`src/rtl/product_bcd_converter.sv`:
```
// -----------------------------------------------------------------------------
// product_bcd_converter
//
// Converts the signed 16-bit product of the shift-add multiplier ({A, B}) into
// a sign flag plus DIGITS packed BCD digits. The conversion runs one
// shift-and-add-3 (double-dabble) step per clock on the magnitude of the
// captured product.
//
// State table:
//   state | meaning
//   IDLE  | waiting for Start; Product is captured on the accepting edge
//   CONV  | one double-dabble iteration per edge, WIDTH edges in total
//   DONE  | Done pulse for one cycle; always returns to IDLE on the next edge
//
// Ports:
//   Clk      in   system clock, rising edge active
//   Reset    in   synchronous active-high reset
//   Start    in   conversion request, only looked at in IDLE
//   Product  in   WIDTH-bit two's-complement value to convert
//   Busy     out  high while iterations are in progress
//   Done     out  one-cycle pulse when Digits/Neg carry a new result
//   Neg      out  sign of the converted value (1 = negative)
//   Digits   out  packed BCD result, [3:0] is the ones digit
// -----------------------------------------------------------------------------
module product_bcd_converter #(
    parameter int WIDTH  = 16,
    parameter int DIGITS = 5
) (
    input  logic                  Clk,
    input  logic                  Reset,
    input  logic                  Start,
    input  logic [WIDTH-1:0]      Product,
    output logic                  Busy,
    output logic                  Done,
    output logic                  Neg,
    output logic [4*DIGITS-1:0]   Digits
);

    localparam int              CW        = $clog2(WIDTH);
    localparam logic [CW-1:0]   LAST_ITER = CW'(WIDTH - 1);

    typedef enum logic [1:0] {
        IDLE = 2'd0,
        CONV = 2'd1,
        DONE = 2'd2
    } state_t;

    state_t              state;
    state_t              state_next;

    logic [WIDTH-1:0]    mag;
    logic [4*DIGITS-1:0] bcd;
    logic [CW-1:0]       iter;
    logic                neg_reg;

    logic [WIDTH-1:0]    mag_abs;
    logic [4*DIGITS-1:0] bcd_shift;
    logic [3:0]          dig;
    logic                carry;
    logic                last_iter;

    // Magnitude is kept unsigned, so the most negative input (0x8000) maps
    // to 32768 without overflow.
    always_comb begin
        mag_abs = Product;
        if (Product[WIDTH-1]) begin
            mag_abs = ~Product + WIDTH'(1);
        end
    end

    // One double-dabble step: correct every digit that is >= 5 on its
    // pre-shift value, then shift {bcd, mag} left by one. Each corrected
    // digit's MSB becomes the LSB of the next digit up; the ones digit takes
    // the MSB of the magnitude.
    always_comb begin
        bcd_shift = '0;
        dig       = '0;
        carry     = mag[WIDTH-1];
        for (int d = 0; d < DIGITS; d++) begin
            dig = bcd[4*d +: 4];
            if (dig >= 4'd5) begin
                dig = dig + 4'd3;
            end
            bcd_shift[4*d +: 4] = {dig[2:0], carry};
            carry               = dig[3];
        end
    end

    assign last_iter = (iter == LAST_ITER);

    always_comb begin
        state_next = state;
        case (state)
            IDLE: begin
                if (Start) begin
                    state_next = CONV;
                end
            end
            CONV: begin
                if (last_iter) begin
                    state_next = DONE;
                end
            end
            DONE: begin
                state_next = IDLE;
            end
            default: begin
                state_next = IDLE;
            end
        endcase
    end

    // Busy and Done are registered copies of the next-state decode so they
    // line up exactly with the state they describe.
    always_ff @(posedge Clk) begin
        if (Reset) begin
            state <= IDLE;
            Busy  <= 1'b0;
            Done  <= 1'b0;
        end else begin
            state <= state_next;
            Busy  <= (state_next == CONV);
            Done  <= (state_next == DONE);
        end
    end

    // Digits/Neg are only written on the final iteration so they never show
    // a partial conversion.
    always_ff @(posedge Clk) begin
        if (Reset) begin
            mag     <= '0;
            bcd     <= '0;
            iter    <= '0;
            neg_reg <= 1'b0;
            Neg     <= 1'b0;
            Digits  <= '0;
        end else begin
            case (state)
                IDLE: begin
                    if (Start) begin
                        mag     <= mag_abs;
                        neg_reg <= Product[WIDTH-1];
                        bcd     <= '0;
                        iter    <= '0;
                    end
                end
                CONV: begin
                    bcd  <= bcd_shift;
                    mag  <= {mag[WIDTH-2:0], 1'b0};
                    iter <= iter + CW'(1);
                    if (last_iter) begin
                        Digits <= bcd_shift;
                        Neg    <= neg_reg;
                    end
                end
                default: begin
                end
            endcase
        end
    end

endmodule

```
`config.mk`:
```
export PLATFORM = asap7
export DESIGN_NAME = product_bcd_converter
export DESIGN_NICKNAME = d
export VERILOG_FILES = /design/src/rtl/product_bcd_converter.sv
export SDC_FILE = /design/constraint.sdc
export NUM_CORES = 1
export LEC_CHECK = 0
export BUFFER_PORTS_ARGS = -buffer_cell BUFx2_ASAP7_75t_R
export CELL_PAD_IN_SITES_DETAIL_PLACEMENT = 1
export CELL_PAD_IN_SITES_GLOBAL_PLACEMENT = 1
export CORE_ASPECT_RATIO = 0.8
export CORE_UTILIZATION = 47
export CORNER = TC
export DETAILED_ROUTE_END_ITERATION = 10
export GPL_ROUTABILITY_DRIVEN = 0
export GPL_TIMING_DRIVEN = 0
export PLACE_DENSITY = 0.85
export REMOVE_ABC_BUFFERS = 1
export SLEW_MARGIN = 40
export SYNTH_ARGS = -nofsm -noshare
export SYNTH_HDL_FRONTEND = slang
export SYNTH_SLANG_ARGS = --single-unit
```
`constraint.sdc`:
```
# times in ps, capacitances in fF
create_clock -name Clk -period 336 [get_ports Clk]
set_input_delay 16.8 -clock Clk [delete_from_list [all_inputs] [get_ports Clk]]
set_output_delay 16.8 -clock Clk [all_outputs]
set_load 2 [all_outputs]
```
`asap7_excerpts/config.mk`:
```
# From asap7/config.mk (excerpt)
# A value set with ?= is a default, which the design's own settings replace.
export DONT_USE_CELLS          = *x1p*_ASAP7* *xp*_ASAP7*
export DONT_USE_CELLS          += SDF* ICG*
export IO_PLACER_H             ?= M4
export IO_PLACER_V             ?= M5
export MIN_ROUTING_LAYER       ?= M2
export MIN_CLK_ROUTING_LAYER   ?= M4
export MAX_ROUTING_LAYER       ?= M7
```
`asap7_excerpts/tech.lef`:
```
# From asap7/lef/asap7_tech_1x_201209.lef (excerpt)
LAYER M1
  TYPE ROUTING ;
  DIRECTION VERTICAL ;
  PITCH 0.036 ;
  WIDTH 0.018 ;
END M1
LAYER M2
  TYPE ROUTING ;
  DIRECTION HORIZONTAL ;
  WIDTH 0.018 ;
  PITCH 0.045 0.036 ;
END M2
LAYER M3
  TYPE ROUTING ;
  DIRECTION VERTICAL ;
  PITCH 0.036 ;
  WIDTH 0.018 ;
END M3
LAYER M4
  TYPE ROUTING ;
  DIRECTION HORIZONTAL ;
  PITCH 0.048 ;
  WIDTH 0.024 ;
END M4
LAYER M5
  TYPE ROUTING ;
  DIRECTION VERTICAL ;
  PITCH 0.048 ;
  WIDTH 0.024 ;
END M5
LAYER M6
  TYPE ROUTING ;
  DIRECTION HORIZONTAL ;
  PITCH 0.064 ;
  WIDTH 0.032 ;
END M6
LAYER M7
  TYPE ROUTING ;
  DIRECTION VERTICAL ;
  PITCH 0.064 ;
  WIDTH 0.032 ;
  TYPE ROUTING ;
  DIRECTION VERTICAL ;
END M7
# From asap7/lef/asap7sc7p5t_28_R_1x_220121a.lef (excerpt)
SITE asap7sc7p5t
  CLASS CORE ;
  SIZE 0.054 BY 0.270 ;
END asap7sc7p5t
```
`asap7_excerpts/setRC.tcl`:
```
# From asap7/setRC.tcl (excerpt)
# Resistance in kohm and capacitance in fF, per um of wire. Final timing uses extracted values instead.
set_layer_rc -layer M2 -resistance 4.62311E-02 -capacitance 1.84542E-01
set_layer_rc -layer M3 -resistance 3.63251E-02 -capacitance 1.53955E-01
set_layer_rc -layer M4 -resistance 2.03083E-02 -capacitance 1.89434E-01
set_layer_rc -layer M5 -resistance 1.93005E-02 -capacitance 1.71593E-01
set_layer_rc -layer M6 -resistance 1.18619E-02 -capacitance 1.76146E-01
set_layer_rc -layer M7 -resistance 1.25311E-02 -capacitance 1.47030E-01
set_wire_rc -signal -resistance 3.23151E-02 -capacitance 1.73323E-01
set_wire_rc -clock -resistance 5.13971E-02 -capacitance 1.44549E-01
```
`asap7_excerpts/cells.lib`:
```
/* An excerpt, not the whole library; the values are those that the flow read. Cells: for some kinds
   of gate, the type with the most total area after synthesis of run 1. Some cells of the worst
   setup path after layout of run 1 are included. Some of that path's arcs have their delay table,
   in full. Units and nominal conditions, the same in each file, are given once. Everything else is
   left out. */
/* asap7/lib/NLDM/asap7sc7p5t_AO_RVT_TT_nldm_211120.lib.gz */
library (asap7sc7p5t_AO_RVT_TT_nldm_211120) {
  delay_model : table_lookup;
  capacitive_load_unit (1,ff);
  leakage_power_unit : "1pW";
  time_unit : "1ps";
  voltage_unit : "1V";
  nom_temperature : 25;
  nom_voltage : 0.7;
  operating_conditions (PVT_0P7V_25C) {
    process : 1;
    temperature : 25;
    voltage : 0.7;
  }
  cell (AOI211x1_ASAP7_75t_R) {
    area : 0.17496;
    leakage_power () {
      value : 89.8689;
    }
    pin (Y) {
      direction : output;
      function : "(!A1 * !B * !C) + (!A2 * !B * !C)";
    }
    pin (A1) {
      direction : input;
      capacitance : 0.821352;
      rise_capacitance : 0.813361;
      fall_capacitance : 0.821352;
    }
    pin (A2) {
      direction : input;
      capacitance : 0.905058;
      rise_capacitance : 0.889274;
      fall_capacitance : 0.905058;
    }
    pin (B) {
      direction : input;
      capacitance : 0.880672;
      rise_capacitance : 0.866963;
      fall_capacitance : 0.880672;
    }
    pin (C) {
      direction : input;
      capacitance : 0.96419;
      rise_capacitance : 0.96419;
      fall_capacitance : 0.96351;
    }
  }
}
/* asap7/lib/NLDM/asap7sc7p5t_INVBUF_RVT_TT_nldm_220122.lib.gz */
library (asap7sc7p5t_INVBUF_RVT_TT_nldm_211120) {
  lu_table_template (delay_template_7x7_x1) {
    variable_1 : input_net_transition;
    variable_2 : total_output_net_capacitance;
  }
  cell (BUFx4f_ASAP7_75t_R) {
    area : 0.11664;
    pin (Y) {
      direction : output;
      function : "A";
      timing () {
        related_pin : "A";
        timing_sense : positive_unate;
        timing_type : combinational;
        cell_fall (delay_template_7x7_x1) {
          index_1 ("5, 10, 20, 40, 80, 160, 320");
          index_2 ("2.88, 5.76, 11.52, 23.04, 46.08, 92.16, 184.32");
          values ( \
            "17.5583, 20.5875, 25.786, 35.4786, 54.4053, 92.0389, 167.31", \
            "19.3682, 22.2991, 27.5197, 37.2111, 56.1482, 93.8248, 169.025", \
            "22.941, 25.9408, 31.1485, 40.7929, 59.7147, 97.3682, 172.606", \
            "29.1482, 32.2832, 37.5894, 47.3104, 66.2207, 103.872, 179.093", \
            "37.6572, 41.0096, 46.4767, 56.3074, 75.2479, 112.885, 188.077", \
            "49.3272, 53.0293, 58.8719, 68.9032, 87.8997, 125.603, 200.791", \
            "65.1714, 69.4228, 75.8664, 86.4103, 105.288, 142.726, 217.684" \
          );
        }
      }
    }
    pin (A) {
      direction : input;
      capacitance : 1.00419;
      rise_capacitance : 1.00419;
      fall_capacitance : 1.00375;
    }
  }
}
/* asap7/lib/NLDM/asap7sc7p5t_OA_RVT_TT_nldm_211120.lib.gz */
library (asap7sc7p5t_OA_RVT_TT_nldm_211120) {
  cell (OAI22x1_ASAP7_75t_R) {
    area : 0.1458;
    leakage_power () {
      value : 175.944;
    }
    pin (Y) {
      direction : output;
      function : "(!A1 * !A2) + (!B1 * !B2)";
    }
    pin (A1) {
      direction : input;
      capacitance : 1.07027;
      rise_capacitance : 1.05422;
      fall_capacitance : 1.07027;
    }
    pin (A2) {
      direction : input;
      capacitance : 1.2082;
      rise_capacitance : 1.2082;
      fall_capacitance : 1.20629;
    }
    pin (B1) {
      direction : input;
      capacitance : 0.978748;
      rise_capacitance : 0.977069;
      fall_capacitance : 0.978748;
    }
    pin (B2) {
      direction : input;
      capacitance : 1.12179;
      rise_capacitance : 1.12179;
      fall_capacitance : 1.1063;
    }
  }
}
/* asap7/lib/NLDM/asap7sc7p5t_SEQ_RVT_TT_nldm_220123.lib */
library (asap7sc7p5t_SEQ_RVT_TT_nldm_220123) {
  lu_table_template (delay_template_7x7) {
    variable_1 : input_net_transition;
    variable_2 : total_output_net_capacitance;
  }
  cell (DFFHQNx1_ASAP7_75t_R) {
    area : 0.2916;
    leakage_power () {
      value : 229.737;
    }
    pin (QN) {
      direction : output;
      function : "IQN";
      timing () {
        related_pin : "CLK";
        timing_sense : non_unate;
        timing_type : rising_edge;
        cell_fall (delay_template_7x7) {
          index_1 ("5, 10, 20, 40, 80, 160, 320");
          index_2 ("0.72, 1.44, 2.88, 5.76, 11.52, 23.04, 46.08");
          values ( \
            "45.3965, 50.6291, 58.9449, 71.3712, 92.0028, 130.155, 205.035", \
            "47.1353, 52.3665, 60.6831, 73.1098, 93.7363, 131.906, 206.78", \
            "50.4067, 55.6394, 63.9543, 76.3841, 97.0178, 135.181, 210.049", \
            "56.0443, 61.2689, 69.5821, 82.014, 102.663, 140.816, 215.688", \
            "63.7522, 69.0054, 77.3232, 89.7627, 110.403, 148.556, 223.446", \
            "74.2208, 79.4393, 87.7537, 100.194, 120.85, 159.017, 233.905", \
            "88.24, 93.4425, 101.744, 114.199, 134.848, 173.039, 247.907" \
          );
        }
      }
    }
    pin (CLK) {
      direction : input;
      capacitance : 0.474736;
      rise_capacitance : 0.474467;
      fall_capacitance : 0.474736;
    }
    pin (D) {
      direction : input;
      capacitance : 0.558822;
      rise_capacitance : 0.558822;
      fall_capacitance : 0.555706;
    }
    ff (IQN,IQNN) {
      clocked_on : "CLK";
      next_state : "!D";
    }
  }
}
/* asap7/lib/NLDM/asap7sc7p5t_SIMPLE_RVT_TT_nldm_211120.lib.gz */
library (asap7sc7p5t_SIMPLE_RVT_TT_nldm_211120) {
  lu_table_template (delay_template_7x7_x1) {
    variable_1 : input_net_transition;
    variable_2 : total_output_net_capacitance;
  }
  cell (AND2x2_ASAP7_75t_R) {
    area : 0.08748;
    leakage_power () {
      value : 149.786;
    }
    pin (Y) {
      direction : output;
      function : "(A * B)";
    }
    pin (A) {
      direction : input;
      capacitance : 0.483326;
      rise_capacitance : 0.483326;
      fall_capacitance : 0.470103;
    }
    pin (B) {
      direction : input;
      capacitance : 0.526322;
      rise_capacitance : 0.526025;
      fall_capacitance : 0.526322;
    }
  }
  cell (OR3x1_ASAP7_75t_R) {
    area : 0.08748;
    leakage_power () {
      value : 98.7865;
    }
    pin (Y) {
      direction : output;
      function : "(A) + (B) + (C)";
      timing () {
        related_pin : "B";
        timing_sense : positive_unate;
        timing_type : combinational;
        cell_fall (delay_template_7x7_x1) {
          index_1 ("5, 10, 20, 40, 80, 160, 320");
          index_2 ("0.72, 1.44, 2.88, 5.76, 11.52, 23.04, 46.08");
          values ( \
            "27.4302, 31.0292, 36.947, 47.2419, 66.3424, 103.807, 178.462", \
            "28.5706, 32.1562, 38.094, 48.3869, 67.5059, 104.964, 179.622", \
            "30.9661, 34.5532, 40.4876, 50.7821, 69.9154, 107.366, 182.025", \
            "35.4464, 39.0772, 45.0603, 55.3883, 74.5117, 111.955, 186.613", \
            "42.1911, 46.0072, 52.2006, 62.8343, 82.1971, 119.682, 194.327", \
            "52.2049, 56.285, 62.7755, 73.5906, 93.0974, 131.046, 205.641", \
            "67.7803, 72.1708, 79.2073, 90.3937, 110.074, 147.822, 223.104" \
          );
        }
      }
    }
    pin (A) {
      direction : input;
      capacitance : 0.591509;
      rise_capacitance : 0.591509;
      fall_capacitance : 0.589412;
    }
    pin (B) {
      direction : input;
      capacitance : 0.553062;
      rise_capacitance : 0.541743;
      fall_capacitance : 0.553062;
    }
    pin (C) {
      direction : input;
      capacitance : 0.553348;
      rise_capacitance : 0.540973;
      fall_capacitance : 0.553348;
    }
  }
}
```
**Yosys cells after proc, flatten, opt, wreduce, memory -nomap -nowiden**

Cells that the tools add are included.

- Bits in registers: 66
- Bits of input ports: 19
- Output and inout port bits: 23
- Word-level logic and storage cells: 47

- Add/subtract/negate cells: 7
- Order comparisons: 5
- Equality and inequality tests: 5
- Multiplexer cells: 15
- Bitwise operators: 1
- Reductions and logical operators: 5

Operators by type and width:

| cell | count |
|---|---|
| $pmux 20 s2 | 1 |
| $mux 16 | 2 |
| $pmux 16 s2 | 1 |
| $ge 4x3->1 const B | 5 |
| $mux 20 | 1 |
| $mux 4 | 5 |
| $add 16x1->16 const B | 1 |
| $add 4x2->4 const B | 4 |
| $not 16->16 | 1 |
| $pmux 4 s2 | 1 |
| $reduce_and 2->1 | 3 |
| $add 4x1->4 const B | 1 |
| $eq 2x1->1 const B | 2 |
| $eq 4x4->1 const B | 1 |
| $mux 2 | 2 |
| $pmux 2 s2 | 1 |
| $add 3x2->3 const B | 1 |
| $mux 3 | 1 |
| $eq 2x2->1 const B | 1 |
| $logic_not 2->1 | 1 |
| $ne 2x2->1 const B | 1 |
| $reduce_bool 2->1 | 1 |

**Longest topological paths before layout**

Gate-level depths: netlist of run 1.

- Word-level depth: 5
- Mapped depth: 7
- Mapped depth without buffers: 5

**Worst setup path after synthesis of run 1**

No wires, ideal clock.

- Path kind: reg-to-reg
- Start point: register iter[0]
- End point: register Digits[9]
- Data arrival time: 241.5 ps
- Setup slack: 87.7 ps
- Cell stages (with the launch flop): 8
- Buffers on the path: 2
- Period minus slack after synthesis: 248.3 ps
- Cells stage by stage: DFFHQNx1 OR3x1 INVx1 AND3x1 BUFx3 BUFx4f OAI21x1 OA211x2

- Longest elaborated chain between the ends: 2

Ends and longest elaborated chain:

| element | RTL line | RTL |
|---|---|---|
| start, declared | 53 | `logic [CW-1:0] iter;` |
| start signal, assigned | 150 | `iter <= iter + CW'(1);` |
| $eq 4x4->1 | 89 | `assign last_iter = (iter == LAST_ITER);` |
| $reduce_and 2->1 (no line) | -- |  |
| end signal, assigned | 152 | `Digits <= bcd_shift;` |
| end, declared | 36 | `output logic [4*DIGITS-1:0] Digits` |

No other way between the ends.
A chain may end at the register's enable or synchronous reset.

**Worst setup path after layout of run 1**

- Start point: register state[0]
- End point: register Digits[17]

- Longest elaborated chain between the ends: 2

Ends and longest elaborated chain:

| element | RTL line | RTL |
|---|---|---|
| start, declared | 48 | `state_t state;` |
| start signal, assigned | 121 | `state <= state_next;` |
| $eq 2x1->1 | 138 | `case (state)` |
| $reduce_and 2->1 (no line) | -- |  |

No other way between the ends.

**Use of the excerpt's cells after synthesis of run 1**

Cells by type:

| cell type | count | total area (um^2) |
|---|---|---|
| DFFHQNx1 | 64 | 18.662 |
| OAI22x1 | 21 | 3.062 |
| AND2x2 | 33 | 2.887 |
| AOI211x1 | 14 | 2.449 |
| OR3x1 | 27 | 2.362 |
| BUFx4f | 1 | 0.117 |
| other types (27) | 229 | 21.768 |
| total | 389 | 51.307 |

**Cell delays on the worst setup path of the routed design of run 1**

With extracted wires. A load is pins plus wire; the timer also models wire resistance, so a delay can differ from the table's value at that load.

- Path kind: reg-to-reg
- Clock arrival at the launching flip-flop: 60.7 ps

Arc by arc:

| cell type | timing arc | transitions | wire delay to the input (ps) | input transition (ps) | fanout | load (fF) | cell delay (ps) | arrival at the output (ps) |
|---|---|---|---|---|---|---|---|---|
| DFFHQNx1 | CLK->QN | rise->fall | 0.0 | 19.6 | 3 | 3.15 | 64.9 | 125.6 |
| INVx2 | A->Y | fall->rise | 0.2 | 37.2 | 5 | 3.97 | 22.1 | 147.9 |
| NAND2x1 | B->Y | rise->fall | 0.2 | 26.9 | 5 | 5.02 | 25.8 | 173.8 |
| BUFx4f | A->Y | fall->fall | 0.4 | 42.4 | 10 | 9.43 | 35.7 | 209.9 |
| OR3x1 | B->Y | fall->fall | 0.4 | 22.7 | 15 | 16.53 | 84.2 | 294.5 |
| OR2x2 | B->Y | fall->fall | 2.0 | 125.9 | 1 | 0.87 | 46.7 | 343.1 |
| OA211x2 | B->Y | fall->fall | 0.1 | 13.3 | 1 | 0.65 | 35.7 | 378.9 |

- Data arrival time: 379.0 ps
- Data required time: 393.0 ps
- Setup slack: 14.0 ps

==> run metrics, run 1 <==
run status=finished clean; Starting Density=between 40% and 50%; Hold WC Path Type=in -> reg; worst slack, placed=about 6.7 ps; Clk pin slew, worst setup/hold paths=21 ps; largest registers=Digits: 20 flops, bcd: 20 flops, mag: 16 flops; IO buf count=41; PwrDens=8360 nW/µm²; maximum clock path buffer count=2; leakage dissipation=roughly 54 nW; Clk pwr share=39.0%; M2 WL=401 µm; Worst Skew=roughly 3.7 ps; CTS tree=built; Avg Inst Size Synth=about 0.13 µm²; Sw Ratio=23.7%; setup ws final=14.0 ps; cells after synthesis=389; hold slack final=4.23 ps; Tcrit/Tclk final=a little over nine tenths; CP Cell Sequence=INVx2 > NAND2x1 > BUFx4f > OR3x1 > OR2x2 > OA211x2; RSZ-0062 raised after global routing=no; Horiz. Die Dim=13.7 µm; num rows=34; non-filler instance count after layout=500; Num Clock Sinks=between 60 and 70; Layout area overhead=12.1%; grt ovf=0; clock latency on the worst-skew pair=between 60 and 70 ps; initial DRC count=64; Slowest-stage cell, CP=OR3x1; cts bufs inserted=9; DRC viols=0; pin count of the biggest net entering global routing=between 40 and 50; CP required=393 ps; Switch Pwr=0.114 mW; vias in the first global route=3472; H-tree depth=3; ANT cells=0; Synth Cell Area=about 51 µm²; largest stage delay on the critical path=~84 ps; Final #Nets=446; Max-slew headroom=between 40% and 50%; total of max-cap violations=0; final core occ=54.0%; worst vdd ir=2.09 mV; drt total wl=938 µm; Achievable Freq=3110 MHz; WL M3=451 µm; area of all placed cells without fillers=57.5 µm²; number of distinct library cells after synthesis=33; Yosys reg bits=64; Cell Area, Placed=54.6 µm²; Tot Pwr=0.481 mW; Comb pwr share=approximately an eighth; sequential element share of the synthesized area=36.4%; Die Footprint=155 µm²; Flop pwr share=roughly half; M4 wire len=52 µm; final hold violation count=0; first-pass GRT wire length=1580 µm; Slew Limit Fails=0; crit start category=flop; post-route minimum period=between 300 and 400 ps; worst-path fanout max=15; Detailed Routing Iterations Pass 1=3; ys flop type=DFFHQNx1; CORE AREA=~110 µm²; most frequent cells in the layout=64 x DFFHQNx1, 55 x BUFx2, 37 x INVx1, 33 x AND2x2, 29 x OA21x2; final setup TNS=0 ps; Vias=3538; ratio of cells with drive above 1 in the final layout=43.3%; dpl hpwl=~650 µm; FFs w/ async S/R, synth=0%; DRT antenna net count=0; average via count per standard cell=7.08; root buffer cell=BUFx4; die height=about 11 µm; GRT Total Usage=7.83%; Ys Warns=1; Pint=0.367 mW; Worst Setup End Kind=flop; Least-Margin Pin Slew=~180 ps; WP data arrival=379 ps; IO Count=42; commonest non-fill, non-tap cell in the layout=DFFHQNx1; wire per inst=1.88 µm; Final setup viols=0; placed cells=471; WS Path Type=reg -> reg
==> final timing paths <==
| check | from | to | slack [ps] | depth (start not counted) |
|---|---|---|---|---|
| worst max-delay path | state[0] | Digits[17] | 14 | 6 |
| worst min-delay path | Product[3] | mag[3] | 4 | 4 |
| worst max register to register | state[0] | Digits[17] | 14 | 6 |
| worst min register to register | Digits[11] | Digits[11] | 58 | 1 |
==> layout make-up <==
type | count | area, µm²
inverter | 39 | 1.74
tap | 68 | 1.98
multi-input combinational | 252 | 28.2
fill | 740 | 49.1
sequential | 64 | 18.7
clock buffer | 16 | 2.00
timing repair buffer | 61 | 4.88
==> synthesized netlist by cell type (all sizes together), types with 14 or more instances <==
cell | number | area (µm²)
INV | 39 | 1.72
AO21 | 16 | 1.40
OR3 | 27 | 2.36
AOI211 | 14 | 2.45
AND2 | 33 | 2.89
NAND2 | 18 | 1.57
OA21 | 29 | 2.96
OA211 | 17 | 1.98
DFFHQN | 64 | 18.7
OAI22 | 21 | 3.06
BUF | 34 | 2.68
==> kinds of logic after synthesis <==
| group | synth area share [%] |
|---|---|
| compound gates | 32.3 |
| simple gates | 18.0 |
| flops | 36.4 |
| buf+inv | 8.58 |
| xor+xnor | 4.72 |
==> worst max-delay path: cells and delay by family (launching register included) <==
kind / cells / cell delay, ps
AOI/OAI and AO/OA: 1 / 36
buffers and inverters: 2 / 58
and+or+nand+nor: 3 / 157
DFF: 1 / 65
==> metal layers <==
| layer | vias up | part of all wire (%) | GRT usage [%] |
|---|---|---|---|
| M7 | - | 0 | 0 |
| M6 | 0 | 0 | 0 |
| M5 | 0 | 3.5 | 2.83 |
| M4 | 28 | 5.5 | 2.77 |
| M3 | 119 | 48 | 15.8 |
| M2 | 1971 | 43 | 16.8 |
| M1 | 1420 | - | - |
==> power groups by stage <==
stage | Combinational [mW] | Sequential (mW) | Clock [mW]
floorplan | 0.0378 | 0.244 | 0
detailed placement | 0.0554 | 0.245 | 0
finish | 0.0578 | 0.236 | 0.187
global route | 0.0605 | 0.236 | 0.197
CTS | 0.0577 | 0.236 | 0.190
global placement | 0.0519 | 0.245 | 0
==> timing repair <==
action                                 CTS  global route
setup buffers                            0             0
hold buffers                            12             1
gates resized for setup                  0             0
endpoints found under the hold margin   11             1
No activity file was read; power rests on OpenSTA's default activity.
==> inputs of run 2 (changes only) <==
--- a/config.mk
+++ b/config.mk
@@ -5,14 +5,13 @@
 export SDC_FILE = /design/constraint.sdc
 export NUM_CORES = 1
 export LEC_CHECK = 0
-export BUFFER_PORTS_ARGS = -buffer_cell BUFx2_ASAP7_75t_R
+export BUFFER_PORTS_ARGS = -buffer_cell BUFx3_ASAP7_75t_R
 export CELL_PAD_IN_SITES_DETAIL_PLACEMENT = 1
 export CELL_PAD_IN_SITES_GLOBAL_PLACEMENT = 1
 export CORE_ASPECT_RATIO = 0.8
 export CORE_UTILIZATION = 47
 export CORNER = TC
 export DETAILED_ROUTE_END_ITERATION = 10
-export GPL_ROUTABILITY_DRIVEN = 0
 export GPL_TIMING_DRIVEN = 0
 export PLACE_DENSITY = 0.85
 export REMOVE_ABC_BUFFERS = 1
==> run metrics, run 2 (synthesized netlist as in run 1, its figures left out) <==
run status=finished clean (unchanged); CTS tree=built (unchanged); Max-slew headroom=42.8% (about the same); Num Clock Sinks=64 (unchanged); die height=11.3 µm (unchanged); num rows=34 (unchanged); fill count=741 (was 740); Detailed Routing Iterations Pass 1=3 (unchanged); first-pass GRT wire length=1600 µm (was 1580 µm); GPL Wtd Cong=0.502; pin count of the biggest net entering global routing=41 (unchanged); Final #Nets=454 (was 446); Vias=3489 (was 3538); ratio of cells with drive above 1 in the final layout=44.5% (was 43.3%); vias in the first global route=3543 (was 3472); register area=18.7 µm² (unchanged); clock latency on the worst-skew pair=62 ps (about the same); worst slack, placed=8.08 ps (was 6.70 ps); H-tree depth=3 (unchanged); Die Footprint=155 µm² (unchanged); RSZ-0062 raised after global routing=no (unchanged); post-route minimum period=316 ps (was 322 ps); hold slack final=3.18 ps (was 4.23 ps); final setup TNS=0 ps (unchanged); maximum clock path buffer count=2 (unchanged); WP data arrival=364 ps (was 379 ps); final hold violation count=0 (unchanged); PwrDens=8350 nW/µm² (was 8360 nW/µm²); IO Count=42 (unchanged); most frequent cells in the layout=64 x DFFHQNx1, 41 x BUFx3, 37 x INVx1, 33 x AND2x2, 29 x OA21x2 (was 64 x DFFHQNx1, 55 x BUFx2, 37 x INVx1, 33 x AND2x2, 29 x OA21x2); Worst Skew=4.49 ps (was 3.67 ps); ANT cells=0 (unchanged); Least-Margin Pin Slew=183 ps (about the same); total of max-cap violations=0 (unchanged); Tcrit/Tclk final=94.1% (was 95.8%); CORE AREA=107 µm² (unchanged); M4 wire len=54 µm (was 52 µm); worst vdd ir=2.53 mV (was 2.09 mV); WL M3=458 µm (was 451 µm); M2 WL=387 µm (was 401 µm); root buffer cell=BUFx4 (unchanged); Clk pin slew, worst setup/hold paths=22 ps (was 21 ps); DRC viols=0 (unchanged); postcts setup bufs=0 (unchanged); Hold WC Path Type=in -> reg (unchanged); largest registers=Digits: 20 flops, bcd: 20 flops, mag: 16 flops (unchanged); GRT Total Usage=7.89% (was 7.83%); DRT antenna net count=0 (unchanged); Final setup viols=0 (unchanged); CP required=383 ps (was 393 ps); commonest non-fill, non-tap cell in the layout=DFFHQNx1 (unchanged); dpl hpwl=636 µm (was 646 µm); setup ws final=19.9 ps (was 14.0 ps); wire per inst=1.83 µm (was 1.88 µm); Achievable Freq=3160 MHz (was 3110 MHz); Starting Density=48.1% (unchanged); non-filler instance count after layout=508 (was 500); leakage dissipation=57.1 nW (was 54.0 nW); Layout area overhead=14.8% (was 12.1%); placed cells=472 (was 471); drt total wl=928 µm (was 938 µm); cts bufs inserted=9 (unchanged); Slew Limit Fails=0 (unchanged); worst-path fanout max=37 (was 15); Horiz. Die Dim=13.7 µm (unchanged); WS Path Type=reg -> reg (unchanged); Worst Setup End Kind=flop (unchanged); IO buf count=41 (unchanged); average via count per standard cell=6.87 (was 7.08); grt ovf=0 (unchanged); crit start category=flop (unchanged); multi-input logic area=28.3 µm² (was 28.2 µm²); initial DRC count=68 (was 64)
-- run 2: critical path: stages (launching register included) --
cell,delay (ps)
DFFHQNx1,66
INVx2,23
OA21x2,100
INVx1,51
AO221x1,43
AOI21x1,14
-- run 2: what timing repair did --
action	CTS	global route
resized for setup	0	1
hold buffers	19	1
endpoints found under the setup margin	0	1
endpoints found under the hold margin	12	1
-- run 2: cell type report --
type                       instances  area share [%]
clock buffer                      16            3.57
inverter                          39            2.95
multi-input combinational        252            48.0
sequential                        64            31.7
tap                               68            3.37
timing repair buffer              69            10.4
-- run 2: worst paths after layout --
check,cells past startpoint,start,slack (ps),to
max reg2reg,5,state[0],20,mag[13]
max,5,state[0],20,mag[13]
min reg2reg,1,Digits[3],58,Digits[3]
min,4,Product[4],3,mag[4]
-- run 2: stage by stage --
step / power, mW / util (%) / instance area, µm²
floorplan: 0.282 / - / 48.6
global placement: 0.298 / 50.8 / 54.2
detailed placement: 0.303 / 51.9 / 55.3
CTS: 0.495 / 55.2 / 58.8
global route: 0.506 / 55.3 / 58.9
finish: 0.492 / 55.3 / 58.9
-- run 2: metal layers --
| metal | up-vias | track usage (%) | part of all wire [%] |
|---|---|---|---|
| M3 | 119 | 16.1 | 49 |
| M2 | 1906 | 17.0 | 42 |
| M7 | - | 0 | 0 |
| M1 | 1436 | - | - |
| M5 | 0 | 2.30 | 2.8 |
| M4 | 28 | 2.97 | 5.8 |
| M6 | 0 | 0 | 0 |
-- run 2: power breakdown --
group / switching, mW / internal, mW / total (mW)
clock network: 0.0780 / 0.116 / 0.194
registers: 0.00404 / 0.232 / 0.236
logic: 0.0318 / 0.0299 / 0.0618
total: 0.114 / 0.378 / 0.492
